**config.mk**
```make
export PLATFORM = asap7
export DESIGN_NAME = pixel_feeder
export DESIGN_NICKNAME = d
export VERILOG_FILES = /design/src/rtl/pixel_feeder.sv
export SDC_FILE = /design/constraint.sdc
export NUM_CORES = 1
export LEC_CHECK = 0
export ABC_CLOCK_PERIOD_IN_PS = 1830
export BUFFER_PORTS_ARGS = -buffer_cell BUFx2_ASAP7_75t_R
export CAP_MARGIN = 20
export CORE_MARGIN = 1
export CORE_UTILIZATION = 45
export CORNER = TC
export DETAILED_ROUTE_END_ITERATION = 12
export GPL_ROUTABILITY_DRIVEN = 1
export PLACE_DENSITY = 0.75
export SYNTH_ARGS = -nofsm -noshare
export SYNTH_HDL_FRONTEND = slang
export SYNTH_SLANG_ARGS = --single-unit
```
**constraint.sdc**
```tcl
# times in ps, capacitances in fF
create_clock -name Clk -period 1830 [get_ports Clk]
set_clock_uncertainty 20 [all_clocks]
set_input_delay 366 -clock Clk [delete_from_list [all_inputs] [get_ports Clk]]
set_output_delay 366 -clock Clk [all_outputs]
set_load 3 [all_outputs]
```
**src/rtl/pixel_feeder.sv**
```systemverilog
// pixel_feeder: front end of the fractal pipeline.
//
// Scans one frame in row-major order and issues one fresh pixel into the pipe
// input slot on every cycle that the recirculating pipeline leaves it free.
// Every issued word carries the pixel constant (c1 real, c2 imaginary), a
// zeroed iterate and iteration count, and the linear pixel address that tags
// the result downstream.
//
// Ports:
//   Clk        in   single clock, all state updates on the rising edge
//   Reset      in   asynchronous, active-high
//   Start      in   begin a frame; only looked at while idle
//   slot_busy  in   pipe input slot taken by a recirculating pixel this cycle
//   x, y       out  iterate seed (Q4.12), always zero on an issue
//   c1, c2     out  pixel constant (Q4.12)
//   div        out  iteration count seed, always zero on an issue
//   no_op      out  1 = bubble, the pipe ignores the word
//   stage      out  1 = fresh pixel entering stage 0
//   addr       out  linear pixel index (row * H_RES + col) of the issued word
//   busy       out  frame in progress
//   done       out  one-cycle pulse after the last pixel has been issued
module pixel_feeder #(
    parameter int unsigned H_RES  = 640,
    parameter int unsigned V_RES  = 480,
    parameter int unsigned ADDR_W = 19,
    parameter logic [15:0] X_MIN  = 16'hE000,
    parameter logic [15:0] Y_MAX  = 16'h1400,
    parameter logic [15:0] X_STEP = 16'h0013,
    parameter logic [15:0] Y_STEP = 16'h0015
) (
    input  logic              Clk,
    input  logic              Reset,
    input  logic              Start,
    input  logic              slot_busy,
    output logic [15:0]       x,
    output logic [15:0]       y,
    output logic [15:0]       c1,
    output logic [15:0]       c2,
    output logic [7:0]        div,
    output logic              no_op,
    output logic              stage,
    output logic [ADDR_W-1:0] addr,
    output logic              busy,
    output logic              done
);

    localparam int unsigned COL_W = (H_RES > 1) ? $clog2(H_RES) : 1;
    localparam int unsigned ROW_W = (V_RES > 1) ? $clog2(V_RES) : 1;

    localparam logic [COL_W-1:0] COL_LAST = COL_W'(H_RES - 1);
    localparam logic [ROW_W-1:0] ROW_LAST = ROW_W'(V_RES - 1);

    localparam logic [1:0] ST_IDLE = 2'd0;
    localparam logic [1:0] ST_RUN  = 2'd1;
    localparam logic [1:0] ST_DONE = 2'd2;

    // Scan state
    logic [1:0]        state_q, state_d;
    logic [COL_W-1:0]  col_q, col_d;
    logic [ROW_W-1:0]  row_q, row_d;
    logic [15:0]       next_c1_q, next_c1_d;
    logic [15:0]       next_c2_q, next_c2_d;
    logic [ADDR_W-1:0] next_addr_q, next_addr_d;

    // Registered outputs
    logic [15:0]       x_q, x_d;
    logic [15:0]       y_q, y_d;
    logic [15:0]       c1_q, c1_d;
    logic [15:0]       c2_q, c2_d;
    logic [7:0]        div_q, div_d;
    logic              no_op_q, no_op_d;
    logic              stage_q, stage_d;
    logic [ADDR_W-1:0] addr_q, addr_d;
    logic              busy_q, busy_d;
    logic              done_q, done_d;

    always_comb begin
        state_d     = state_q;
        col_d       = col_q;
        row_d       = row_q;
        next_c1_d   = next_c1_q;
        next_c2_d   = next_c2_q;
        next_addr_d = next_addr_q;

        // Data outputs hold unless a pixel is issued; markers default to bubble.
        x_d     = x_q;
        y_d     = y_q;
        c1_d    = c1_q;
        c2_d    = c2_q;
        div_d   = div_q;
        addr_d  = addr_q;
        no_op_d = 1'b1;
        stage_d = 1'b0;
        done_d  = 1'b0;

        case (state_q)
            ST_IDLE: begin
                if (Start) begin
                    state_d     = ST_RUN;
                    col_d       = '0;
                    row_d       = '0;
                    next_c1_d   = X_MIN;
                    next_c2_d   = Y_MAX;
                    next_addr_d = '0;
                end
            end

            ST_RUN: begin
                if (!slot_busy) begin
                    x_d     = 16'h0000;
                    y_d     = 16'h0000;
                    c1_d    = next_c1_q;
                    c2_d    = next_c2_q;
                    div_d   = 8'h00;
                    addr_d  = next_addr_q;
                    no_op_d = 1'b0;
                    stage_d = 1'b1;

                    next_addr_d = next_addr_q + ADDR_W'(1);

                    if (col_q == COL_LAST) begin
                        // Reload the real part from X_MIN so rounding never
                        // accumulates from one row to the next.
                        col_d     = '0;
                        next_c1_d = X_MIN;
                        row_d     = row_q + ROW_W'(1);
                        next_c2_d = next_c2_q - Y_STEP;
                        if (row_q == ROW_LAST) begin
                            state_d = ST_DONE;
                        end
                    end else begin
                        col_d     = col_q + COL_W'(1);
                        next_c1_d = next_c1_q + X_STEP;
                    end
                end
            end

            ST_DONE: begin
                state_d = ST_IDLE;
                done_d  = 1'b1;
            end

            default: begin
                state_d = ST_IDLE;
            end
        endcase

        // busy stays high through the done pulse so it drops one edge later.
        busy_d = (state_d != ST_IDLE) || done_d;
    end

    always_ff @(posedge Clk or posedge Reset) begin
        if (Reset) begin
            state_q     <= ST_IDLE;
            col_q       <= '0;
            row_q       <= '0;
            next_c1_q   <= 16'h0000;
            next_c2_q   <= 16'h0000;
            next_addr_q <= '0;
            x_q         <= 16'h0000;
            y_q         <= 16'h0000;
            c1_q        <= 16'h0000;
            c2_q        <= 16'h0000;
            div_q       <= 8'h00;
            no_op_q     <= 1'b1;
            stage_q     <= 1'b0;
            addr_q      <= '0;
            busy_q      <= 1'b0;
            done_q      <= 1'b0;
        end else begin
            state_q     <= state_d;
            col_q       <= col_d;
            row_q       <= row_d;
            next_c1_q   <= next_c1_d;
            next_c2_q   <= next_c2_d;
            next_addr_q <= next_addr_d;
            x_q         <= x_d;
            y_q         <= y_d;
            c1_q        <= c1_d;
            c2_q        <= c2_d;
            div_q       <= div_d;
            no_op_q     <= no_op_d;
            stage_q     <= stage_d;
            addr_q      <= addr_d;
            busy_q      <= busy_d;
            done_q      <= done_d;
        end
    end

    assign x     = x_q;
    assign y     = y_q;
    assign c1    = c1_q;
    assign c2    = c2_q;
    assign div   = div_q;
    assign no_op = no_op_q;
    assign stage = stage_q;
    assign addr  = addr_q;
    assign busy  = busy_q;
    assign done  = done_q;

endmodule

```
# Word level (Yosys, flattened, before mapping)
# Cells that the tools add are included.
# totals
in_bits,4
regBits,127
# classes
n_mux,29
reduce_logical,7
addsub,5
n_bitwise,1
eq_ne,7
# op_table
op,count
two-way mux 16 bit,6
one-hot mux 16 bit (2 select lines),2
two-way mux 19 bit,2
one-hot mux 19 bit (2 select lines),1
two-way mux 10 bit,3
two-way mux 9 bit,3
one-hot mux 10 bit (2 select lines),1
adder 19 x 1 -> 19 bit (second input constant),1
one-hot mux 9 bit (2 select lines),1
adder 16 x 5 -> 16 bit (second input constant),1
subtractor 16 x 5 -> 16 bit (second input constant),1
adder 10 x 1 -> 10 bit (second input constant),1
== test 10 bit (second input constant),1
adder 9 x 1 -> 9 bit (second input constant),1
== test 9 bit (second input constant),1
two-way mux 2 bit,4
inequality test 2 bit (second input constant),3
two-way mux 1 bit,5
one-hot mux 2 bit (2 select lines),1
AND reduction 4 bit,1
nonzero test 2 bit,2
AND reduction 3 bit,1
== test 2 x 1 -> 1 bit (second input constant),1
== test 2 bit (second input constant),1
other kinds (4),4

# Longest topological paths before layout
# Gate-level depths: netlist (run 1).
# depth
ltp_word,7
depth_mapped,7
ltp_nobuf,5

# Worst setup path after synthesis (run 1)
# Ideal clock, no wire load.
# synth_path
path_type,input port to flip-flop
start,input port slot_busy
end,register next_c1_q[9]
path_stages,6
n_path_buf,1
arrival_ps,556.8
path_slack_ps,1234.4
setup_ps,18.7
path_cell_list,OR2x2 -> AO221x1 -> BUFx3 -> OR5x2 -> XOR2x2 -> AND2x2
# synth_between
elab_chain_len,2
# synth_rtl
item,line,rtl
from (decl),34,"input logic slot_busy,"
inequality test 2 bit (no source line),-,
AND reduction 3 bit (no source line),-,
to (signal assigned),174,next_c1_q <= next_c1_d;
to (decl),61,"logic [15:0] next_c1_q, next_c1_d;"
# Every way passes these cells.
# A chain may end at the register's enable or synchronous reset.

# Final worst setup path (run 1)
# layout_path
start,input port slot_busy
end,register next_c2_q[10]
# layout_between
elab_chain_len,2
# layout_rtl
item,line,rtl
inequality test 2 bit (no source line),-,
AND reduction 4 bit (no source line),-,
to (signal assigned),175,next_c2_q <= next_c2_d;
to (decl),62,"logic [15:0] next_c2_q, next_c2_d;"
# Every way passes these cells.

==> impl_metrics.toml, run 1 <==
[cells_and_area]
fillers = 1075
seq_area_um2 = 48.1
multiInputGateArea_um2 = 36.8
synthToLayoutAreaGrowth_pct = 15.9
drive_gt1_frac = 0.262
antenna_cells = 0
fin_nets = 822

[logic_synthesis]
synth_area_um2 = 94.0
netlist.area_leader.share = 0.512
synth_ff_type = "DFFASRHQNx1"
netlist_instances = 641
synth_warnings = 1
synth.yosys.seq_area_share = 0.512
post-synth-top-area-cell = "DFFASRHQNx1"
synth.area.top_cells = "DFFASRHQNx1 51%, OA21x2 6.8%, NAND2x1 5.9%, BUFx2 4.8%, INVx1 3.8%"
yosysUniqueCellTypes = 39
async_reset_ff_frac = 1.00
synth_seq_cells = 127
synth_area_per_cell_um2 = 0.147

[clock_network]
root_buffer = "BUFx4"
clk_latency_ps = 84
htreeDepth = 4
cts_hold_buf = 0
post-cts-setup-buffer-count = 0
cts_buffer_depth = 2
clock-sinks = 127
cts_resized = 0
cts_tree = "built"
clk_pin_slew_ps = 15
numCtsBuffers = 17

[setup_path]
r2r_slack_ps = 1451
critPathMaxStageDelay_ps = 97
cp.arrival_ps = 619
cp_max_fo = 16
crit_path_end_kind = "flop"
critPathKind = "primary input to flop"
cp-start-kind = "primary input"
timing.critical_path.mode_cell = "AO21x1"
required_ps = 1868
path_cells = "BUFx2, INVx1, AND5x1, AO21x1, OA211x2, AO21x1"
cp_slowest_cell = "AO21x1"

[timing]
finalCriticalPeriod_ps = 581
setup_viol_count_final = 0
fmax_mhz = 1720
fin_setup_tns_ps = 0
finalHoldViolCount = 0
slew_viol_final = 0
hold_ws_ps = 41.3
tightest_slew_ps = 205
relSlewSlack = 0.360
fin_crit_sh = 0.318
rsz0062_at_grt = "no"

[floorplan]
dieHeight_um = 16.5
start_util = 0.456
die_area_um2 = 271
io-pin-count = 99
die_x_um = 16.5
fp.coreArea_um2 = 206
rows = 53

[power_and_ir_drop]
p_comb_frac = 0.270
internal_power_w = 0.000164
vdd_drop_max_mv = 0.642
leakage_nw = 71.6
power_frac_clock = 0.323
power_density_nw_per_um2 = 2300
p_switching_w = 0.0000867
p_sw_frac = 0.346
power_frac_seq = 0.407

[detailed_routing]
drt_iter0_markers = 154
drt_pass1_iterations = 4
drc = 0
finalWirelength_um = 1570
antenna_left = 0
dr_total_vias = 6067
viasPerCell = 6.47
wl_per_cell_um = 1.68

[run]
drv_cap = 0

[worst_hold_path]
hold_path.class = "flop to flop"

[placement]
gp_congestion = 0.560
port_buffers = 58
hpwl_um = 1100

[global_route]
grt_start_max_net_pins = 80
track_usage = 0.0734
grt-ovfl-total = 0
grt_pass1_vias = 5524
grt_pass1_wl_um = 2550

[outcome]
status = "finished, final reports clean"
-- power by group through the flow --
stage                     Combinational (W)  Sequential [W]   Clock, W
after global routing              0.0000713        0.000103  0.0000849
final                             0.0000676        0.000102  0.0000809
after global placement            0.0000667        0.000103          0
after detailed placement          0.0000673        0.000103          0
after floorplan                   0.0000593        0.000100          0
after CTS                         0.0000675        0.000102  0.0000820
-- registers in the layout, indices dropped and copies added, names as in the netlist --
name,count
next_c2_q,16
col_q,10
c2,16
state_q,2
no_op,1
done,1
next_addr_q,19
busy,1
stage,1
next_c1_q,16
row_q,9
c1,16
addr,19
-- stage by stage --
step | cells | total power, W | setup WS (ps) | cell area [um^2] | util
2_1_floorplan | 806 | 0.000159 | 961 | 101 | -
3_3_place_gp | 903 | 0.000170 | 1151 | 103 | 0.502
3_5_place_dp | 903 | 0.000171 | 1147 | 103 | 0.502
4_1_cts | 935 | 0.000251 | 1231 | 108 | 0.525
5_1_grt | 937 | 0.000259 | 1246 | 109 | 0.528
6_report | 937 | 0.000250 | 1249 | 109 | 0.528
-- cell usage after synthesis (11+ instances only) --
cell	count
XOR2x2	12
OR4x1	12
INVx1	82
OA21x2	63
AO21x1	27
NAND2x1	63
BUFx2	62
AND3x1	33
DFFASRHQNx1	127
NOR2x1	11
AND2x2	23
OAI21x1	29
OR3x1	26
-- final cells by class --
class                   count  share of cell area
multi-input cells         360               0.338
tie cells                 167              0.0670
well taps                 106              0.0284
flip-flops and latches    127               0.442
inverters                  82              0.0332
repair buffers             63              0.0471
clock inverters            12             0.00950
clock buffers              20              0.0351
-- path summary, 6_finish.rpt --
kind | from | end | cells past startpoint
max in group asynchronous | Reset | no_op$_DFF_PP1_ | 3
worst max register to register | state_q[0]$_DFF_PP0_ | next_c2_q[10]$_DFFE_PP0P_ | 5
worst max-delay path | slot_busy | next_c2_q[10]$_DFFE_PP0P_ | 6
min in group asynchronous | Reset | c1[14]$_DFFE_PP0P_ | 2
worst min register to register | row_q[8]$_DFFE_PP0P_ | row_q[8]$_DFFE_PP0P_ | 1
worst min-delay path | row_q[8]$_DFFE_PP0P_ | row_q[8]$_DFFE_PP0P_ | 1
-- layer usage --
layer / GRT usage / vias to the layer above / wire length (um)
M1: - / 2276 / -
M2: 0.168 / 3357 / 588
M3: 0.141 / 350 / 758
M4: 0.0283 / 84 / 157
M5: 0.0264 / 0 / 68
M6: 0 / 0 / 0
M7: 0 / - / 0
-- worst max-delay path: cells and delay by family --
kind,cells,cell delay [ps]
AND/OR/NAND/NOR,1,53
AO/OA/AOI/OAI,3,163
buffers and inverters,2,33
-- cells in the final DEF, fill, tap and decap left out, drive strengths merged, types with 26 or more instances in the layout --
cell type    n
NAND2       64
AND3        33
INV         94
AO21        28
BUF         83
OAI21       29
TIELO       40
DFFASRHQN  127
OR3         26
TIEHI      127
OA21        63
-- logic make-up (layout without fill, tap and decap cells) --
kind of cell,count (synthesis),count (layout),share of synthesized area
AO/OA/AOI/OAI,147,147,0.173
XOR/XNOR,15,15,0.0257
buffers and inverters,152,177,0.0955
flip-flops,127,127,0.512
other,2,167,0.000930
AND/OR/NAND/NOR,198,198,0.193
No activity file was read; power rests on OpenSTA's default activity.
==> run 2, diff against run 1 <==
--- a/config.mk
+++ b/config.mk
@@ -5,7 +5,7 @@
 export SDC_FILE = /design/constraint.sdc
 export NUM_CORES = 1
 export LEC_CHECK = 0
-export ABC_CLOCK_PERIOD_IN_PS = 1830
+export ABC_CLOCK_PERIOD_IN_PS = 590
 export BUFFER_PORTS_ARGS = -buffer_cell BUFx2_ASAP7_75t_R
 export CAP_MARGIN = 20
 export CORE_MARGIN = 1
==> constraint.sdc (replaced) <==
# times in ps, capacitances in fF
create_clock -name Clk -period 590 [get_ports Clk]
set_clock_uncertainty 20 [all_clocks]
set_input_delay 118 -clock Clk [delete_from_list [all_inputs] [get_ports Clk]]
set_output_delay 118 -clock Clk [all_outputs]
set_load 3 [all_outputs]
==> run 2 against run 1 <==
Cell count stayed put. Clock power grew to 3.5 times the previous value. Via count is 0.96% higher. Hold slack got worse by 1.6 ps. Routed wire length rose by 1.5%. Flip-flop and latch count is the same. Setup slack got worse by 1000 ps. Critical endpoint unchanged. Largest power group unchanged.
==> impl_metrics.toml, run 2 (synthesized netlist as in run 1, its figures left out) <==
[outcome]
status = "finished, final reports clean"

[detailed_routing]
antenna_left = 0
drc = 0
dr_total_vias = 6125
wl_per_cell_um = 1.70
viasPerCell = 6.54
finalWirelength_um = 1600
drt_pass1_iterations = 4
drt_iter0_markers = 149

[worst_hold_path]
holdPathStages = 1
worstHoldStart = "addr[0]$_DFFE_PP0P_"
holdPathEnd = "addr[0]$_DFFE_PP0P_"
hold_path.class = "flop to flop"

[floorplan]
rows = 53
die_area_um2 = 271
die_x_um = 16.5
dieHeight_um = 16.5
start_util = 0.456
fp.coreArea_um2 = 206
io-pin-count = 99

[clock_network]
clk_pin_slew_ps = 15
cts_resized = 0
cts_hold_buf = 0
numCtsBuffers = 17
clk_latency_ps = 84
cts_tree = "built"
post-cts-setup-buffer-count = 0
clock-sinks = 127
htreeDepth = 4
root_buffer = "BUFx4"
cts_buffer_depth = 2

[timing]
fin_setup_tns_ps = 0
finalHoldViolCount = 0
rsz0062_at_grt = "no"
finalCriticalPeriod_ps = 371
slew_viol_final = 0
fin_crit_sh = 0.628
fmax_mhz = 2700
setup_viol_count_final = 0
relSlewSlack = 0.380
tightest_slew_ps = 198

[cells_and_area]
fin_util = 0.530
most-common-layout-cells = "127 x DFFASRHQNx1, 127 x TIEHIx1, 81 x INVx1"
multiInputGateArea_um2 = 36.8
synthToLayoutAreaGrowth_pct = 16.2
postLayoutCellArea_um2 = 109
antenna_cells = 0
fillers = 1072
final_cells = 937
seq_area_um2 = 48.1
fin_nets = 822
drive_gt1_frac = 0.262

[setup_path]
crit_path_end_kind = "flop"
required_ps = 634
cp_max_fo = 16
cp-start-kind = "flop"
worstRegToRegCells = 5
timing.rr.end = "next_c2_q[10]$_DFFE_PP0P_"
r2r_slack_ps = 219
critPathKind = "flop to flop"
reg2reg_from = "state_q[0]$_DFF_PP0_"
cp.arrival_ps = 415

[placement]
gp_congestion = 0.550
hpwl_um = 1120
dp_cells = 905
port_buffers = 58
placed_cell_area_um2 = 104

[global_route]
grt_pass1_vias = 5504
track_usage = 0.0739
grt_start_max_net_pins = 58
grt_pass1_wl_um = 2580
grt-ovfl-total = 0

[power_and_ir_drop]
leakage_nw = 72.1
power_density_nw_per_um2 = 7410
vdd_drop_max_mv = 2.07

[run]
drv_cap = 0
==> run 2: cell count changes in the layout (fill, tap and decap cells not counted) <==
cell     change
INVx3        -5
BUFx8        +4
BUFx10       +3
BUFx16f      -2
BUFx3        +1
BUFx6f       +1
INVx5        -1
INVx6        -1
==> run 2: how the worst max path moves through the flow <==
stage / start / to / cells after the start
finish: state_q[0]$_DFF_PP0_ / next_c2_q[10]$_DFFE_PP0P_ / 5
detailed placement: slot_busy / col_q[5]$_DFFE_PP0P_ / 6
floorplan: Reset / no_op$_DFF_PP1_ / 1
CTS: state_q[0]$_DFF_PP0_ / next_c2_q[10]$_DFFE_PP0P_ / 5
global placement: slot_busy / col_q[5]$_DFFE_PP0P_ / 6
global route: state_q[0]$_DFF_PP0_ / next_c2_q[10]$_DFFE_PP0P_ / 5
==> run 2: power by group <==
group / switching, W / internal, W
sequential: 0.0000499 / 0.000267
clock: 0.000104 / 0.000180
combinational: 0.000112 / 0.0000965
==> run 2: layout make-up <==
type / instances / area share
inverter: 82 / 0.0331
sequential: 127 / 0.441
timing repair buffer: 63 / 0.0432
tap: 106 / 0.0283
tie: 167 / 0.0668
clock inverter: 5 / 0.00414
clock buffer: 27 / 0.0470
multi-input combinational: 360 / 0.337
==> run 2: worst max-delay path, stage by stage, from the launching register on <==
cell and delay (ps):
DFFASRHQNx1 79, INVx1 34, AND5x1 56, AO21x1 93
OA211x2 49, AO21x1 17
==> run 2: stage by stage <==
stage / hold slack [ps] / total power (W) / worst slack [ps]
finish: 39.7 / 0.000810 / 219
global route: 40.5 / 0.000835 / 206
detailed placement: 39.4 / 0.000530 / 184
global placement: 40.3 / 0.000528 / 187
floorplan: 36.0 / 0.000493 / 209
CTS: 39.9 / 0.000814 / 220
==> run 2: metal layers <==
metal	wire length, um	up-vias	global-route usage
M7	0	-	0
M6	0	0	0
M5	75	0	0.0304
M4	165	86	0.0268
M3	758	363	0.138
M2	596	3401	0.172
M1	-	2275	-
==> run 3, diff against run 2 <==
--- a/config.mk
+++ b/config.mk
@@ -5,7 +5,7 @@
 export SDC_FILE = /design/constraint.sdc
 export NUM_CORES = 1
 export LEC_CHECK = 0
-export ABC_CLOCK_PERIOD_IN_PS = 590
+export ABC_CLOCK_PERIOD_IN_PS = 340
 export BUFFER_PORTS_ARGS = -buffer_cell BUFx2_ASAP7_75t_R
 export CAP_MARGIN = 20
 export CORE_MARGIN = 1
@@ -13,7 +13,7 @@
 export CORNER = TC
 export DETAILED_ROUTE_END_ITERATION = 12
 export GPL_ROUTABILITY_DRIVEN = 1
-export PLACE_DENSITY = 0.75
+export PLACE_DENSITY = 0.78
 export SYNTH_ARGS = -nofsm -noshare
 export SYNTH_HDL_FRONTEND = slang
 export SYNTH_SLANG_ARGS = --single-unit
==> constraint.sdc (replaced) <==
# times in ps, capacitances in fF
create_clock -name Clk -period 340 [get_ports Clk]
set_clock_uncertainty 20 [all_clocks]
set_input_delay 68 -clock Clk [delete_from_list [all_inputs] [get_ports Clk]]
set_output_delay 68 -clock Clk [all_outputs]
set_load 3 [all_outputs]
==> run 3 against run 2 <==
Clock-buffer cell count fell by 3. Power rose by 74%. Cell count rose by 4.3%. Largest cell class unchanged. Flip-flop and latch count did not move. Routed wire length rose by 3.4%. Cell area rose by 3.0%.
==> impl_metrics.toml, run 3 (synthesized netlist as in run 1, its figures left out) <==
[outcome]
status = "finished, final reports clean"

[timing]
finalCriticalPeriod_ps = 325
fin_setup_tns_ps = 0
tightest_slew_ps = 94.6
fmax_mhz = 3080
slew_viol_final = 0
setup_slack_ps = 14.9
relSlewSlack = 0.704
fin_crit_sh = 0.956
setup_viol_count_final = 0
finalHoldViolCount = 0
rsz0062_at_grt = "no"

[placement]
hpwl_um = 1210
gp_congestion = 0.572
placed_cell_area_um2 = 107
pre_cts_ws_ps = 15.3
port_buffers = 58

[global_route]
grt_start_max_net_pins = 45
grt-ovfl-total = 0
grt_pass1_wl_um = 2670
grt_pass1_vias = 5646
track_usage = 0.0768

[detailed_routing]
dr_total_vias = 6215
wl_m3_um = 831
drt_iter0_markers = 130
finalWirelength_um = 1650
top_layer_used = "M5"
drt-m2-wl_um = 587
antenna_left = 0
drt_pass1_iterations = 4
wl_per_cell_um = 1.69
dr_wl_m4_um = 163
drc = 0
viasPerCell = 6.36

[setup_path]
worstRegToRegCells = 5
cp_max_fo = 10
cp.arrival_ps = 368
cp-start-kind = "flop"
critPathKind = "flop to flop"
required_ps = 383
crit_path_end_kind = "flop"

[cells_and_area]
postLayoutCellArea_um2 = 113
synthToLayoutAreaGrowth_pct = 19.7
fillers = 1035
drive_gt1_frac = 0.296
antenna_cells = 0
fin_nets = 862
most-common-layout-cells = "127 x DFFASRHQNx1, 127 x TIEHIx1, 81 x INVx1"

[clock_network]
cts_tree = "built"
cts_resized = 0
clk_pin_slew_ps = 15
htreeDepth = 4
cts_buffer_depth = 2
numCtsBuffers = 17
clock-sinks = 127
clk_latency_ps = 84
root_buffer = "BUFx4"

[floorplan]
dieHeight_um = 16.5
die_area_um2 = 271
rows = 53
io-pin-count = 99
fp.coreArea_um2 = 206
die_x_um = 16.5
start_util = 0.456

[power_and_ir_drop]
leakage_nw = 77.6
total_power_w = 0.00141
power_density_nw_per_um2 = 12500
vdd_drop_max_mv = 4.13

[worst_hold_path]
hold_path.class = "primary input to asynchronous set/reset pin"

[run]
drv_cap = 0
## run 3: routing by layer
metal / GRT usage / up-vias
M2: 0.171 / 3442
M3: 0.153 / 338
M5: 0.0256 / 0
M4: 0.0293 / 80
M1: - / 2355
M6: 0 / 0
M7: 0 / -
## run 3: stage by stage
stage,std cells,util,hold slack (ps)
after floorplan,806,-,36.0
after global placement,943,0.520,38.6
after detailed placement,943,0.520,38.8
after CTS,977,0.545,16.1
after global routing,977,0.545,13.6
final,977,0.545,16.3
## run 3: path summary, 6_finish.rpt
path | from | to | slack (ps)
max in group asynchronous | Reset | row_q[0]$_DFFE_PP0P_ | 176
min in group Clk | Start | busy$_DFF_PP0_ | 18
worst min-delay path | Reset | c1[14]$_DFFE_PP0P_ | 16
worst min register to register | addr[0]$_DFFE_PP0P_ | addr[0]$_DFFE_PP0P_ | 39
worst max-delay path | state_q[0]$_DFF_PP0_ | next_addr_q[13]$_DFFE_PP0P_ | 15
worst max register to register | state_q[0]$_DFF_PP0_ | next_addr_q[13]$_DFFE_PP0P_ | 15
## run 3: report_power, final
group	leakage (nW)	switching (W)	total, W	internal (W)
clock network	7.19	0.000178	0.000452	0.000274
registers	21.2	0.0000516	0.000515	0.000463
logic	49.3	0.000239	0.000443	0.000204
total	77.6	0.000468	0.00141	0.000941
## run 3: layout make-up
class | count | area [um^2] | share of cell area
clock buffer | 24 | 4.45 | 0.0395
clock inverter | 8 | 0.627 | 0.00557
inverter | 82 | 3.62 | 0.0321
multi-input combinational | 360 | 36.8 | 0.327
sequential | 127 | 48.1 | 0.428
tap | 106 | 3.09 | 0.0275
tie | 167 | 7.30 | 0.0649
timing repair buffer | 103 | 8.49 | 0.0754
## run 3: critical path, cell delays in order, from the launching register on
cell and delay (ps):
DFFASRHQNx1 79, NAND2x1 36, AO211x2 53, OR3x1 58, OR3x1 29, AND3x1 25
## run 3: repair_timing
item                                   in CTS  in global routing
hold buffers                                2                  0
setup buffers                               0                  0
endpoints found under the hold margin      27                  0
